===== src/rtl/dbi_tx_phy.sv =====
// DBI type-B write PHY: sends a DCS command byte followed by a counted burst of data bytes.
// Optional feature macro DBI_TX_PHY_TIMEOUT_EN adds a data-starvation timeout in DAT_WAIT.
module dbi_tx_phy #(
    parameter int DBI_IF_D_W = 8,
    parameter int LEN_W      = 16,
    parameter int WR_LO_CYC  = 2,
    parameter int WR_HI_CYC  = 2,
    parameter int TMO_CYC    = 1024
) (
    input  logic                  clk,
    input  logic                  rst,
    input  logic [DBI_IF_D_W-1:0] cmd_code_i,
    input  logic [LEN_W-1:0]      cmd_len_i,
    input  logic                  cmd_vld_i,
    output logic                  cmd_rdy_o,
    input  logic [DBI_IF_D_W-1:0] dtp_d_data_i,
    input  logic                  dtp_d_vld_i,
    output logic                  dtp_d_rdy_o,
    output logic                  dbi_csx_o,
    output logic                  dbi_dcx_o,
    output logic                  dbi_wrx_o,
    output logic [DBI_IF_D_W-1:0] dbi_d_o,
    output logic                  busy_o,
    output logic                  err_tmo_o
);

    typedef enum logic [2:0] {
        IDLE,
        CMD_LO,
        CMD_HI,
        DAT_WAIT,
        DAT_LO,
        DAT_HI,
        CS_END
    } state_t;

    localparam int CYC_MAX = (WR_LO_CYC > WR_HI_CYC) ? WR_LO_CYC : WR_HI_CYC;
    localparam int CYC_W   = $clog2(CYC_MAX + 1);

    generate
        if (WR_LO_CYC < 1 || WR_HI_CYC < 1 || TMO_CYC < 1) begin : g_bad_param
            $error("dbi_tx_phy: WR_LO_CYC, WR_HI_CYC and TMO_CYC must all be >= 1");
        end
    endgenerate

    state_t           state;
    state_t           state_n;
    logic [CYC_W-1:0] cyc_cnt;
    logic [LEN_W-1:0] rem_cnt;
    logic             cmd_fire;
    logic             dat_fire;
    logic             lo_done;
    logic             hi_done;
    logic             tmo_hit;

    // Ready flags are masked by rst so nothing is accepted on a reset cycle.
    assign cmd_rdy_o   = (state == IDLE) && !rst;
    assign dtp_d_rdy_o = (state == DAT_WAIT) && !rst;
    assign busy_o      = (state != IDLE);

    assign cmd_fire = cmd_vld_i && cmd_rdy_o;
    assign dat_fire = dtp_d_vld_i && dtp_d_rdy_o;
    assign lo_done  = (cyc_cnt == CYC_W'(WR_LO_CYC - 1));
    assign hi_done  = (cyc_cnt == CYC_W'(WR_HI_CYC - 1));

`ifdef DBI_TX_PHY_TIMEOUT_EN
    localparam int TMO_W = $clog2(TMO_CYC + 1);

    logic [TMO_W-1:0] tmo_cnt;
    logic             err_q;

    // Counts consecutive DAT_WAIT cycles without a data handshake.
    assign tmo_hit   = (state == DAT_WAIT) && !dat_fire && (tmo_cnt == TMO_W'(TMO_CYC - 1));
    assign err_tmo_o = err_q;

    always_ff @(posedge clk) begin
        if (rst) begin
            tmo_cnt <= '0;
            err_q   <= 1'b0;
        end else begin
            err_q <= tmo_hit;
            if (state == DAT_WAIT && !dat_fire) begin
                tmo_cnt <= tmo_cnt + TMO_W'(1);
            end else begin
                tmo_cnt <= '0;
            end
        end
    end
`else
    assign tmo_hit   = 1'b0;
    assign err_tmo_o = 1'b0;
`endif

    always_comb begin
        state_n = state;
        unique case (state)
            IDLE: begin
                if (cmd_fire) state_n = CMD_LO;
            end
            CMD_LO: begin
                if (lo_done) state_n = CMD_HI;
            end
            CMD_HI: begin
                if (hi_done) state_n = (rem_cnt == '0) ? CS_END : DAT_WAIT;
            end
            DAT_WAIT: begin
                if (dat_fire) begin
                    state_n = DAT_LO;
                end else if (tmo_hit) begin
                    state_n = CS_END;
                end
            end
            DAT_LO: begin
                if (lo_done) state_n = DAT_HI;
            end
            DAT_HI: begin
                if (hi_done) state_n = (rem_cnt == LEN_W'(1)) ? CS_END : DAT_WAIT;
            end
            CS_END: begin
                state_n = IDLE;
            end
            default: begin
                state_n = IDLE;
            end
        endcase
    end

    always_ff @(posedge clk) begin
        if (rst) begin
            state   <= IDLE;
            cyc_cnt <= '0;
            rem_cnt <= '0;
        end else begin
            state <= state_n;

            // Strobe-phase counter restarts on every state change.
            if (state_n == state &&
                (state == CMD_LO || state == CMD_HI || state == DAT_LO || state == DAT_HI)) begin
                cyc_cnt <= cyc_cnt + CYC_W'(1);
            end else begin
                cyc_cnt <= '0;
            end

            if (cmd_fire) begin
                rem_cnt <= cmd_len_i;
            end else if (state == DAT_HI && hi_done) begin
                rem_cnt <= rem_cnt - LEN_W'(1);
            end
        end
    end

    // Pins are decoded from the next state so they change together with the state register.
    always_ff @(posedge clk) begin
        if (rst) begin
            dbi_csx_o <= 1'b1;
            dbi_wrx_o <= 1'b1;
            dbi_dcx_o <= 1'b1;
            dbi_d_o   <= '0;
        end else begin
            unique case (state_n)
                IDLE: begin
                    dbi_csx_o <= 1'b1;
                    dbi_wrx_o <= 1'b1;
                    dbi_dcx_o <= 1'b1;
                end
                CMD_LO: begin
                    dbi_csx_o <= 1'b0;
                    dbi_wrx_o <= 1'b0;
                    dbi_dcx_o <= 1'b0;
                end
                CMD_HI: begin
                    dbi_csx_o <= 1'b0;
                    dbi_wrx_o <= 1'b1;
                    dbi_dcx_o <= 1'b0;
                end
                DAT_WAIT: begin
                    dbi_csx_o <= 1'b0;
                    dbi_wrx_o <= 1'b1;
                    dbi_dcx_o <= 1'b1;
                end
                DAT_LO: begin
                    dbi_csx_o <= 1'b0;
                    dbi_wrx_o <= 1'b0;
                    dbi_dcx_o <= 1'b1;
                end
                DAT_HI: begin
                    dbi_csx_o <= 1'b0;
                    dbi_wrx_o <= 1'b1;
                    dbi_dcx_o <= 1'b1;
                end
                CS_END: begin
                    dbi_csx_o <= 1'b1;
                    dbi_wrx_o <= 1'b1;
                end
                default: begin
                    dbi_csx_o <= 1'b1;
                    dbi_wrx_o <= 1'b1;
                    dbi_dcx_o <= 1'b1;
                end
            endcase

            // The bus register doubles as the command/data byte latch.
            if (cmd_fire) begin
                dbi_d_o <= cmd_code_i;
            end else if (dat_fire) begin
                dbi_d_o <= dtp_d_data_i;
            end
        end
    end

endmodule


===== config.mk =====
export PLATFORM = asap7
export DESIGN_NAME = dbi_tx_phy
export DESIGN_NICKNAME = d
export VERILOG_FILES = /design/src/rtl/dbi_tx_phy.sv
export SDC_FILE = /design/constraint.sdc
export NUM_CORES = 1
export LEC_CHECK = 0
export BUFFER_PORTS_ARGS = -buffer_cell BUFx2_ASAP7_75t_R
export CORE_MARGIN = 1.2
export CORE_UTILIZATION = 54
export CORNER = TC
export DETAILED_ROUTE_END_ITERATION = 7
export PLACE_DENSITY = 0.9
export SLEW_MARGIN = 20
export SYNTH_ARGS = -nofsm -noshare
export SYNTH_HDL_FRONTEND = slang
export SYNTH_SLANG_ARGS = --single-unit

===== constraint.sdc =====
# times in ps, capacitances in fF
create_clock -name clk -period 380 [get_ports clk]
set_input_delay 0 -clock clk [delete_from_list [all_inputs] [get_ports clk]]
set_output_delay 0 -clock clk [all_outputs]
set_load 5 [all_outputs]

==> impl_metrics.yaml, run 1 <==
yosys:
  synth-seq-cells: 32
  avgSynthCellArea_sq_um: 0.129
  seq_area_frac_synth_pct: 33.5
  syn-num-nets: 252
  synth_cell_types: 32
  synth.top_cells.by_area: "DFFHQNx1 34%, OA211x2 6.3%, OA21x2 5.9%"
  synth_simple_gate_area_share_pct: 26.6
  synth_top_area_share_pct: 33.5
  synthXorXnorAreaFrac_pct: 3.46
  synth-compound-area-share_pct: 26.7
  synthCells: 216
  synth_warnings: 1
  synth_comb_area_leader: "compound AO/OA/AOI/OAI gates"
  synthAdderAreaFrac_pct: 0
  synth_area_leader_cell: "DFFHQNx1"
  synth_area_sq_um: 27.8
power_and_ir_drop:
  power_density_nw_per_um2: 6890
  internal_power_uw: 172
  p_comb_share_pct: 27.9
  switching_share_pct: 30.2
  p_leak_nw: 32.1
  seqPwrFrac_pct: 46.5
  peakVddDrop_v: 0.00143
  power_switching_uw: 74.3
  p_clk_share_pct: 25.7
floorplan:
  initial_core_util_pct: 55.6
  fp-row-count: 26
  ioPinCount: 51
  coreArea_sq_um: 50.0
  die_y_microns: 9.58
  die-area_sq_um: 91.7
  die_x_microns: 9.58
outcome:
  status: "finished clean"
timing:
  relSlewSlack_pct: 66.8
  period_minus_slack_ps: 318
  worst_pin_slew_ps: 106
  slew_viol_final: 0
  hold_viol: 0
  fin_setup_tns_ps: 0
  fin_skew_ps: 4.77
  finalCritPeriodShare_pct: 83.6
  fmax_mhz: 3150
  finalSetupViolCount: 0
  grt_setup_unrepaired: "false"
clocking:
  cts_max_level: 2
  cts_tree: "built"
  cts_buffers: 5
  cts_sinks: 32
  clock_path_buffers: 2
  clk_root_buffer_cell: "BUFx2"
  path_clk_slew_ps: 33
  cts_setup_buffers: 0
  clkLatencyLatePin_ps: 52
routing:
  vias_per_cell: 6.76
  drtIter0Drc: 65
  drtPass1Iterations: 4
  routed_wl_microns: 612
  wl_per_cell_microns: 1.70
  dr_wl_m3_microns: 307
  antenna_left: 0
  drc: 0
  wl_m2_microns: 196
  route.m4.wl_microns: 78
  vias: 2428
worst_hold_path:
  hold_class: "primary input to flop"
placed_design:
  place_hpwl_microns: 414
  globalplace.congestion: 0.520
  placed_cell_area_sq_um: 31.7
  portBuffers: 49
cells_and_area:
  area_growth_pct: 28.4
  antenna_cells: 0
  num-fill-cells: 244
  layout-drive-gt1-share_pct: 54.4
  post-route-cell-area_sq_um: 35.7
  fin_nets: 342
grt:
  grt_pass1_vias: 2296
  grt_max_degree: 27
  grt_util_all_layers_pct: 7.90
  grt_overflow: 0
  grt_pass1_wl_microns: 949
worst_setup_path:
  worstSetupPathType: "flop to flop"
  worstPathArrival_ps: 357
  crit_fanout: 9
  required_ps: 419
  cp-start-kind: "flop"
  worst_setup_path_end_kind: "flop"
job:
  maxCapViolations: 0
==> path summary, 6_finish.rpt <==
kind	startpoint	to	slack [ps]	depth (start not counted)
worst max register to register	state[0]$_SDFF_PP0_	dbi_dcx_o$_SDFFE_PP1N_	62	6
worst max-delay path	state[0]$_SDFF_PP0_	dbi_dcx_o$_SDFFE_PP1N_	62	6
worst min-delay path	cmd_len_i[2]	rem_cnt[2]$_SDFFE_PP0P_	3	4
worst min register to register	cyc_cnt[0]$_SDFF_PP0_	cyc_cnt[0]$_SDFF_PP0_	76	1
==> placed cells by master (no fill, tap or decap), drive strengths merged <==
cell type and instances:
AND2 17, AND3 5, AND4 13, AND5 4, AO21 11, AO221 9, AO32 5, AOI21 5
AOI211 2, BUF 105, DFFHQN 32, INV 25, NAND2 6, NAND3 3, NOR2 18, OA21 16
OA211 15, OAI21 1, OAI22 1, OR2 1, OR3 3, OR4 2, OR5 1, TIELO 1
XNOR2 6
==> what timing repair did <==
item,CTS,global route
endpoints found under the hold margin,27,6
gates resized for setup,0,0
hold buffers,39,6
==> routing by layer <==
layer	track usage, %	part of all wire [%]	vias to the layer above
M1	-	-	952
M2	16.8	32	1230
M5	2.74	4.9	0
M3	16.0	50	214
M4	2.81	13	32
M6	0	0	0
M7	0	0	-
==> layout make-up <==
cell class / count / area (sq um) / share of cell area (%)
multi-input combinational: 144 / 15.8 / 44.2
sequential: 32 / 9.33 / 26.1
timing repair buffer: 98 / 7.20 / 20.2
tap: 52 / 1.52 / 4.24
inverter: 24 / 1.12 / 3.14
clock buffer: 7 / 0.642 / 1.80
clock inverter: 1 / 0.0729 / 0.204
tie: 1 / 0.0437 / 0.122
==> registers in the layout (all words and copies together) (netlist names) <==
| signal | count |
|---|---|
| dbi_d_o | 8 |
| rem_cnt | 16 |
| dbi_csx_o | 1 |
| dbi_wrx_o | 1 |
| cyc_cnt | 2 |
| state | 3 |
| dbi_dcx_o | 1 |
==> cell families (layout without fill, tap and decap cells) <==
family / count (synthesis) / after routing
DFF: 32 / 32
and+or+nand+nor: 73 / 73
xor gates and xnor gates: 6 / 6
other: 1 / 1
AOI/OAI and AO/OA: 65 / 65
buffers and inverters: 39 / 130
==> cells in the mapped netlist, drive strengths merged <==
cell type / instances
AO32: 5
OAI22: 1
NAND3: 3
AO221: 9
AO21: 11
DFFHQN: 32
OA211: 15
AND3: 5
OR3: 3
AND4: 13
OAI21: 1
OR5: 1
INV: 24
AOI211: 2
NAND2: 6
NOR2: 18
AND2: 17
OR4: 2
BUF: 15
AOI21: 5
XNOR2: 6
AND5: 4
OA21: 16
OR2: 1
TIELO: 1
==> worst max-delay path, cell delays in order, from the launching register on <==
cell and delay (ps):
DFFHQNx1 100, INVx4 25, OR5x1 48, OA211x2 36
OA211x2 42, OA211x2 42, NOR2x2 11
==> through the flow <==
step	std cells	worst slack [ps]	power [mW]	hold WS (ps)	util, %
finish	359	62.2	0.246	2.83	71.4
global route	359	53.6	0.253	-0.367	71.4
CTS	353	64.4	0.245	0.0813	70.5
detailed placement	306	64.7	0.178	34.3	63.4
global placement	306	69.5	0.178	34.0	63.4
floorplan	216	96.4	0.166	16.2	-
==> power groups by stage <==
stage                     clock network, mW  registers [mW]  logic (mW)
after global routing                 0.0668           0.115      0.0717
final                                0.0632           0.114      0.0687
after global placement                    0           0.118      0.0591
after CTS                            0.0635           0.114      0.0670
after floorplan                           0           0.117      0.0487
after detailed placement                  0           0.119      0.0597
Note: power is estimated with default switching activity, not from simulation.
==> run 2, diff against run 1 <==
==> constraint.sdc (replaced) <==
# times in ps, capacitances in fF
create_clock -name clk -period 331 [get_ports clk]
set_input_delay 0 -clock clk [delete_from_list [all_inputs] [get_ports clk]]
set_output_delay 0 -clock clk [all_outputs]
set_load 5 [all_outputs]
==> run 2 against run 1 <==
Against the previous run: die area unchanged; non-clock buffer count rose by 5; highest routed layer unchanged; worst hold slack better by 0.97 ps; sequential power rose by 14%; combinational power rose by 17%; register-to-register slack got worse by 41 ps; clock power is 7.1% higher; sequential share of layout area is 0.26 points lower; critical endpoint unchanged; utilization is 0.73 points higher; fmax increased by 2.6%.
==> impl_metrics.yaml, run 2 (synthesis gave the netlist of run 1 again) <==
outcome:
  status: "finished clean"
timing:
  relSlewSlack_pct: 70.9
  setup_slack_ps: 21.1
  worst_pin_slew_ps: 93.0
  fin_setup_tns_ps: 0
  finalSetupViolCount: 0
  fin_hold_ws_ps: 3.80
  period_minus_slack_ps: 310
  finalCritPeriodShare_pct: 93.6
  grt_setup_unrepaired: "false"
  fmax_mhz: 3230
  hold_viol: 0
  fin_skew_ps: 5.27
  slew_viol_final: 0
grt:
  grt_pass1_wl_microns: 962
  grt_pass1_vias: 2306
  grt_max_degree: 27
  grt_overflow: 0
  grt_util_all_layers_pct: 8.15
worst_setup_path:
  cp-start-kind: "flop"
  rr_worst_depth: 6
  required_ps: 373
  reg2reg_from: "state[1]$_SDFF_PP0_"
  worstSetupPathType: "flop to flop"
  path_buf_inv: 1
  crit_fanout: 8
  worstPathCellList: "INVx2 -> OR5x1 -> OA211x2 -> OA211x2 -> OA211x2 -> NOR2x2"
  reg2reg_slack_ps: 21
  cpLargestDelayFamily: "compound AO/OA/AOI/OAI gates"
  crit_path_top_delay_cell: "DFFHQNx1"
  cp.depth: 6
  worstPathArrival_ps: 352
  critical_path.most_common_cell: "OA211x2"
  worst_r2r_endpoint: "dbi_dcx_o$_SDFFE_PP1N_"
  max_stage_delay_ps: 94
  worst_setup_path_end_kind: "flop"
routing:
  routed_wl_microns: 614
  drc: 0
  wl_per_cell_microns: 1.69
  drtIter0Drc: 71
  antenna_left: 0
  vias_per_cell: 6.64
  drtPass1Iterations: 4
  vias: 2410
power_and_ir_drop:
  p_leak_nw: 32.8
  total_power_uw: 278
  peakVddDrop_v: 0.00192
  power_density_nw_per_um2: 7710
cells_and_area:
  layout_common_cells: "100 x BUFx2, 32 x DFFHQNx1, 21 x INVx1"
  area_growth_pct: 29.7
  regMostFlops: "rem_cnt"
  largest_reg_flops: 16
  largest_registers: "rem_cnt x16, dbi_d_o x8, state x3"
  antenna_cells: 0
  num-fill-cells: 250
  layout-drive-gt1-share_pct: 55.0
  final_common_cell: "BUFx2"
  fin_nets: 347
  finalCoreUtilization_pct: 72.1
clocking:
  clkLatencyLatePin_ps: 51
  cts_tree: "built"
  cts_sinks: 32
  cts_max_level: 2
  cts_buffers: 5
  clock_path_buffers: 2
  clk_root_buffer_cell: "BUFx2"
  path_clk_slew_ps: 29
floorplan:
  die_x_microns: 9.58
  die-area_sq_um: 91.7
  coreArea_sq_um: 50.0
  ioPinCount: 51
  die_y_microns: 9.58
  initial_core_util_pct: 55.6
  fp-row-count: 26
worst_hold_path:
  holdPathEnd: "dbi_d_o[7]$_SDFFE_PP0P_"
  min_path_cells: 3
  holdCritStartpoint: "dtp_d_data_i[7]"
  hold_class: "primary input to flop"
placed_design:
  dpl_worst_slack_ps: 19.7
  globalplace.congestion: 0.529
  portBuffers: 49
  place_hpwl_microns: 421
job:
  maxCapViolations: 0
==> run 2: area by class of cell <==
type                    instances  area [sq um]  area share, %
clock buffers                   7         0.642           1.78
well taps                      52          1.52           4.20
flip-flops and latches         32          9.33           25.9
repair buffers                103          7.64           21.2
tie cells                       1        0.0437          0.121
inverters                      24          1.12           3.11
multi-input cells             144          15.8           43.8
==> run 2: worst reg2reg max path: stages, from the launching register on <==
cell      delay, ps
DFFHQNx1         94
INVx2            27
OR5x1            49
OA211x2          36
OA211x2          42
OA211x2          42
NOR2x2           11
==> run 2: per-layer routing <==
| metal | wire [microns] | track usage [%] | vias up |
|---|---|---|---|
| M1 | - | - | 961 |
| M2 | 201 | 16.3 | 1257 |
| M3 | 318 | 17.1 | 160 |
| M4 | 67 | 3.17 | 32 |
| M5 | 27 | 3.02 | 0 |
| M6 | 0 | 0 | 0 |
| M7 | 0 | 0 | - |
==> run 2: how the worst max path moves through the flow <==
stage,startpoint,to,slack (ps)
detailed placement,state[1]$_SDFF_PP0_,dbi_dcx_o$_SDFFE_PP1N_,20
floorplan,state[2]$_SDFF_PP0_,dbi_dcx_o$_SDFFE_PP1N_,47
global route,state[1]$_SDFF_PP0_,dbi_dcx_o$_SDFFE_PP1N_,12
global placement,state[1]$_SDFF_PP0_,dbi_dcx_o$_SDFFE_PP1N_,26
CTS,state[1]$_SDFF_PP0_,dbi_dcx_o$_SDFFE_PP1N_,22
finish,state[1]$_SDFF_PP0_,dbi_dcx_o$_SDFFE_PP1N_,21
==> run 2: power by group <==
| part | internal [mW] | switching, mW |
|---|---|---|
| registers | 0.124 | 0.00650 |
| logic | 0.0418 | 0.0382 |
| clock network | 0.0309 | 0.0368 |
==> run 2: metrics by stage <==
step / area [sq um] / instances
final: 36.1 / 363
after global routing: 36.1 / 363
after CTS: 35.2 / 351
after detailed placement: 32.2 / 311
after global placement: 32.2 / 311
after floorplan: 27.8 / 216
==> run 2: repair_timing <==
item                      4_1_cts  5_1_grt
hold endpoints to repair       25       12
setup buffers                   0        0
hold buffers                   33       12
resized for setup               0        0
==> run 3, diff against run 2 <==
--- a/config.mk
+++ b/config.mk
@@ -7,10 +7,11 @@
 export LEC_CHECK = 0
 export BUFFER_PORTS_ARGS = -buffer_cell BUFx2_ASAP7_75t_R
 export CORE_MARGIN = 1.2
-export CORE_UTILIZATION = 54
+export CORE_UTILIZATION = 50
 export CORNER = TC
 export DETAILED_ROUTE_END_ITERATION = 7
-export PLACE_DENSITY = 0.9
+export GPL_TIMING_DRIVEN = 0
+export PLACE_DENSITY = 0.85
 export SLEW_MARGIN = 20
 export SYNTH_ARGS = -nofsm -noshare
 export SYNTH_HDL_FRONTEND = slang
==> run 3 against run 2 <==
Against the previous run: clock skew decreased by 0.75 ps; critical endpoint is now rem_cnt[10]$_SDFFE_PP0P_; global-route usage decreased by 0.24 points; final cell count unchanged; non-clock buffer count decreased by 2; first-iteration DRC count decreased by 39%; flip-flop and latch count unchanged; sequential share of layout area decreased by 0.16 points; utilization decreased by 4.8 points; register-to-register slack improved by 8 ps; largest power group unchanged; via count increased by 0.33%; wire length decreased by 0.98%; largest cell class unchanged; critical path depth increased by 1.
==> impl_metrics.yaml, run 3 (synthesis gave the netlist of run 1 again) <==
outcome:
  status: "finished clean"
routing:
  wl_per_cell_microns: 1.67
  route.m4.wl_microns: 62
  vias_per_cell: 6.66
  drtIter0Drc: 43
  drc: 0
  wl_m2_microns: 222
  drtPass1Iterations: 4
  routed_wl_microns: 608
  vias: 2418
  dr_wl_m3_microns: 291
  antenna_left: 0
  dr.max_layer_used: "M5"
timing:
  hold_viol: 0
  relSlewSlack_pct: 80.9
  fmax_mhz: 3310
  finalCritPeriodShare_pct: 91.3
  fin_hold_ws_ps: 1.48
  fin_setup_tns_ps: 0
  grt_setup_unrepaired: "false"
  fin_skew_ps: 4.52
  worst_pin_slew_ps: 61.2
  finalSetupViolCount: 0
  period_minus_slack_ps: 302
  slew_viol_final: 0
cells_and_area:
  multi_input_area_sq_um: 15.8
  finalCoreUtilization_pct: 67.3
  fin_cells: 363
  num-fill-cells: 277
  layout_common_cells: "101 x BUFx2, 32 x DFFHQNx1, 21 x INVx1"
  post-route-cell-area_sq_um: 36.3
  regMostFlops: "rem_cnt"
  seq_area_sq_um: 9.33
  fin_nets: 345
  antenna_cells: 0
  final_common_cell: "BUFx2"
  layout-drive-gt1-share_pct: 54.7
  area_growth_pct: 30.5
  largest_registers: "rem_cnt x16, dbi_d_o x8, state x3"
  largest_reg_flops: 16
worst_setup_path:
  cp-start-kind: "flop"
  required_ps: 379
  crit_fanout: 10
  crit_path_top_delay_cell: "DFFHQNx1"
  worst_setup_path_end_kind: "flop"
  max_stage_delay_ps: 73
  reg2reg_slack_ps: 29
  worstSetupPathType: "flop to flop"
  worstPathCellList: "INVx1 -> AND5x2 -> BUFx6f -> AND5x1 -> XNOR2x2 -> AO21x1 -> AND2x2"
  worstPathArrival_ps: 350
placed_design:
  globalplace.congestion: 0.543
  place_hpwl_microns: 437
  dp_cells: 318
  placed_cell_area_sq_um: 32.9
  portBuffers: 48
grt:
  grt_max_degree: 11
  grt_pass1_vias: 2286
  grt_pass1_wl_microns: 1010
  grt_util_all_layers_pct: 7.91
  grt_overflow: 0
floorplan:
  die-area_sq_um: 97.2
  coreArea_sq_um: 53.9
  die_y_microns: 9.86
  initial_core_util_pct: 51.6
  fp-row-count: 27
  die_x_microns: 9.86
  ioPinCount: 51
clocking:
  clk_root_buffer_cell: "BUFx2"
  clkLatencyLatePin_ps: 51
  cts_max_level: 2
  cts_buffers: 5
  cts_tree: "built"
  cts_sinks: 32
  path_clk_slew_ps: 30
  cts-resized-gates: 0
  clock_path_buffers: 2
job:
  maxCapViolations: 0
power_and_ir_drop:
  peakVddDrop_v: 0.00167
  p_leak_nw: 33.7
  power_density_nw_per_um2: 7650
worst_hold_path:
  hold_class: "primary input to flop"
## run 3: timing repair
| item | 4_1_cts | 5_1_grt |
|---|---|---|
| hold endpoints to repair | 28 | 4 |
| hold buffers | 34 | 4 |
| setup endpoints to repair | 0 | 0 |
| setup buffers | 0 | 0 |
## run 3: cell type report
class,count,share of cell area [%]
Timing Repair Buffer,86,17.3
Tap cell,54,4.34
Clock buffer,7,1.77
Tie cell,1,0.120
Sequential cell,32,25.7
Buffer,15,4.22
Multi-Input combinational cell,144,43.5
Inverter,24,3.09
## run 3: per-stage QoR
stage / total power, mW / setup slack, ps
after global routing: 0.287 / 19.6
after floorplan: 0.190 / 47.4
after detailed placement: 0.207 / 35.3
final: 0.278 / 28.7
after global placement: 0.206 / 36.6
after CTS: 0.277 / 31.3
## run 3: layer usage
layer	global-route usage, %	up-vias
M6	0	0
M4	2.94	33
M5	3.10	0
M7	0	-
M1	-	957
M3	15.3	178
M2	17.2	1250
## run 3: where the power goes
group	leakage [nW]	total, mW	internal (mW)	switching, mW
combinational	25.9	0.0800	0.0418	0.0382
clock	0.716	0.0678	0.0309	0.0369
sequential	7.13	0.130	0.124	0.00625
## run 3: worst paths after layout
path	start	to	cells after the start
max	cyc_cnt[0]$_SDFF_PP0_	rem_cnt[10]$_SDFFE_PP0P_	7
min	dtp_d_data_i[2]	dbi_d_o[2]$_SDFFE_PP0P_	3
min reg2reg	rem_cnt[11]$_SDFFE_PP0P_	rem_cnt[11]$_SDFFE_PP0P_	2
max reg2reg	cyc_cnt[0]$_SDFF_PP0_	rem_cnt[10]$_SDFFE_PP0P_	7
## run 3: worst max-delay path: cells and delay by family, from the launching register on
kind / cells / cell delay [ps]
AND/OR/NAND/NOR: 3 / 110
flip-flops: 1 / 73
buffers and inverters: 2 / 58
XOR/XNOR: 1 / 37
AO/OA/AOI/OAI: 1 / 20
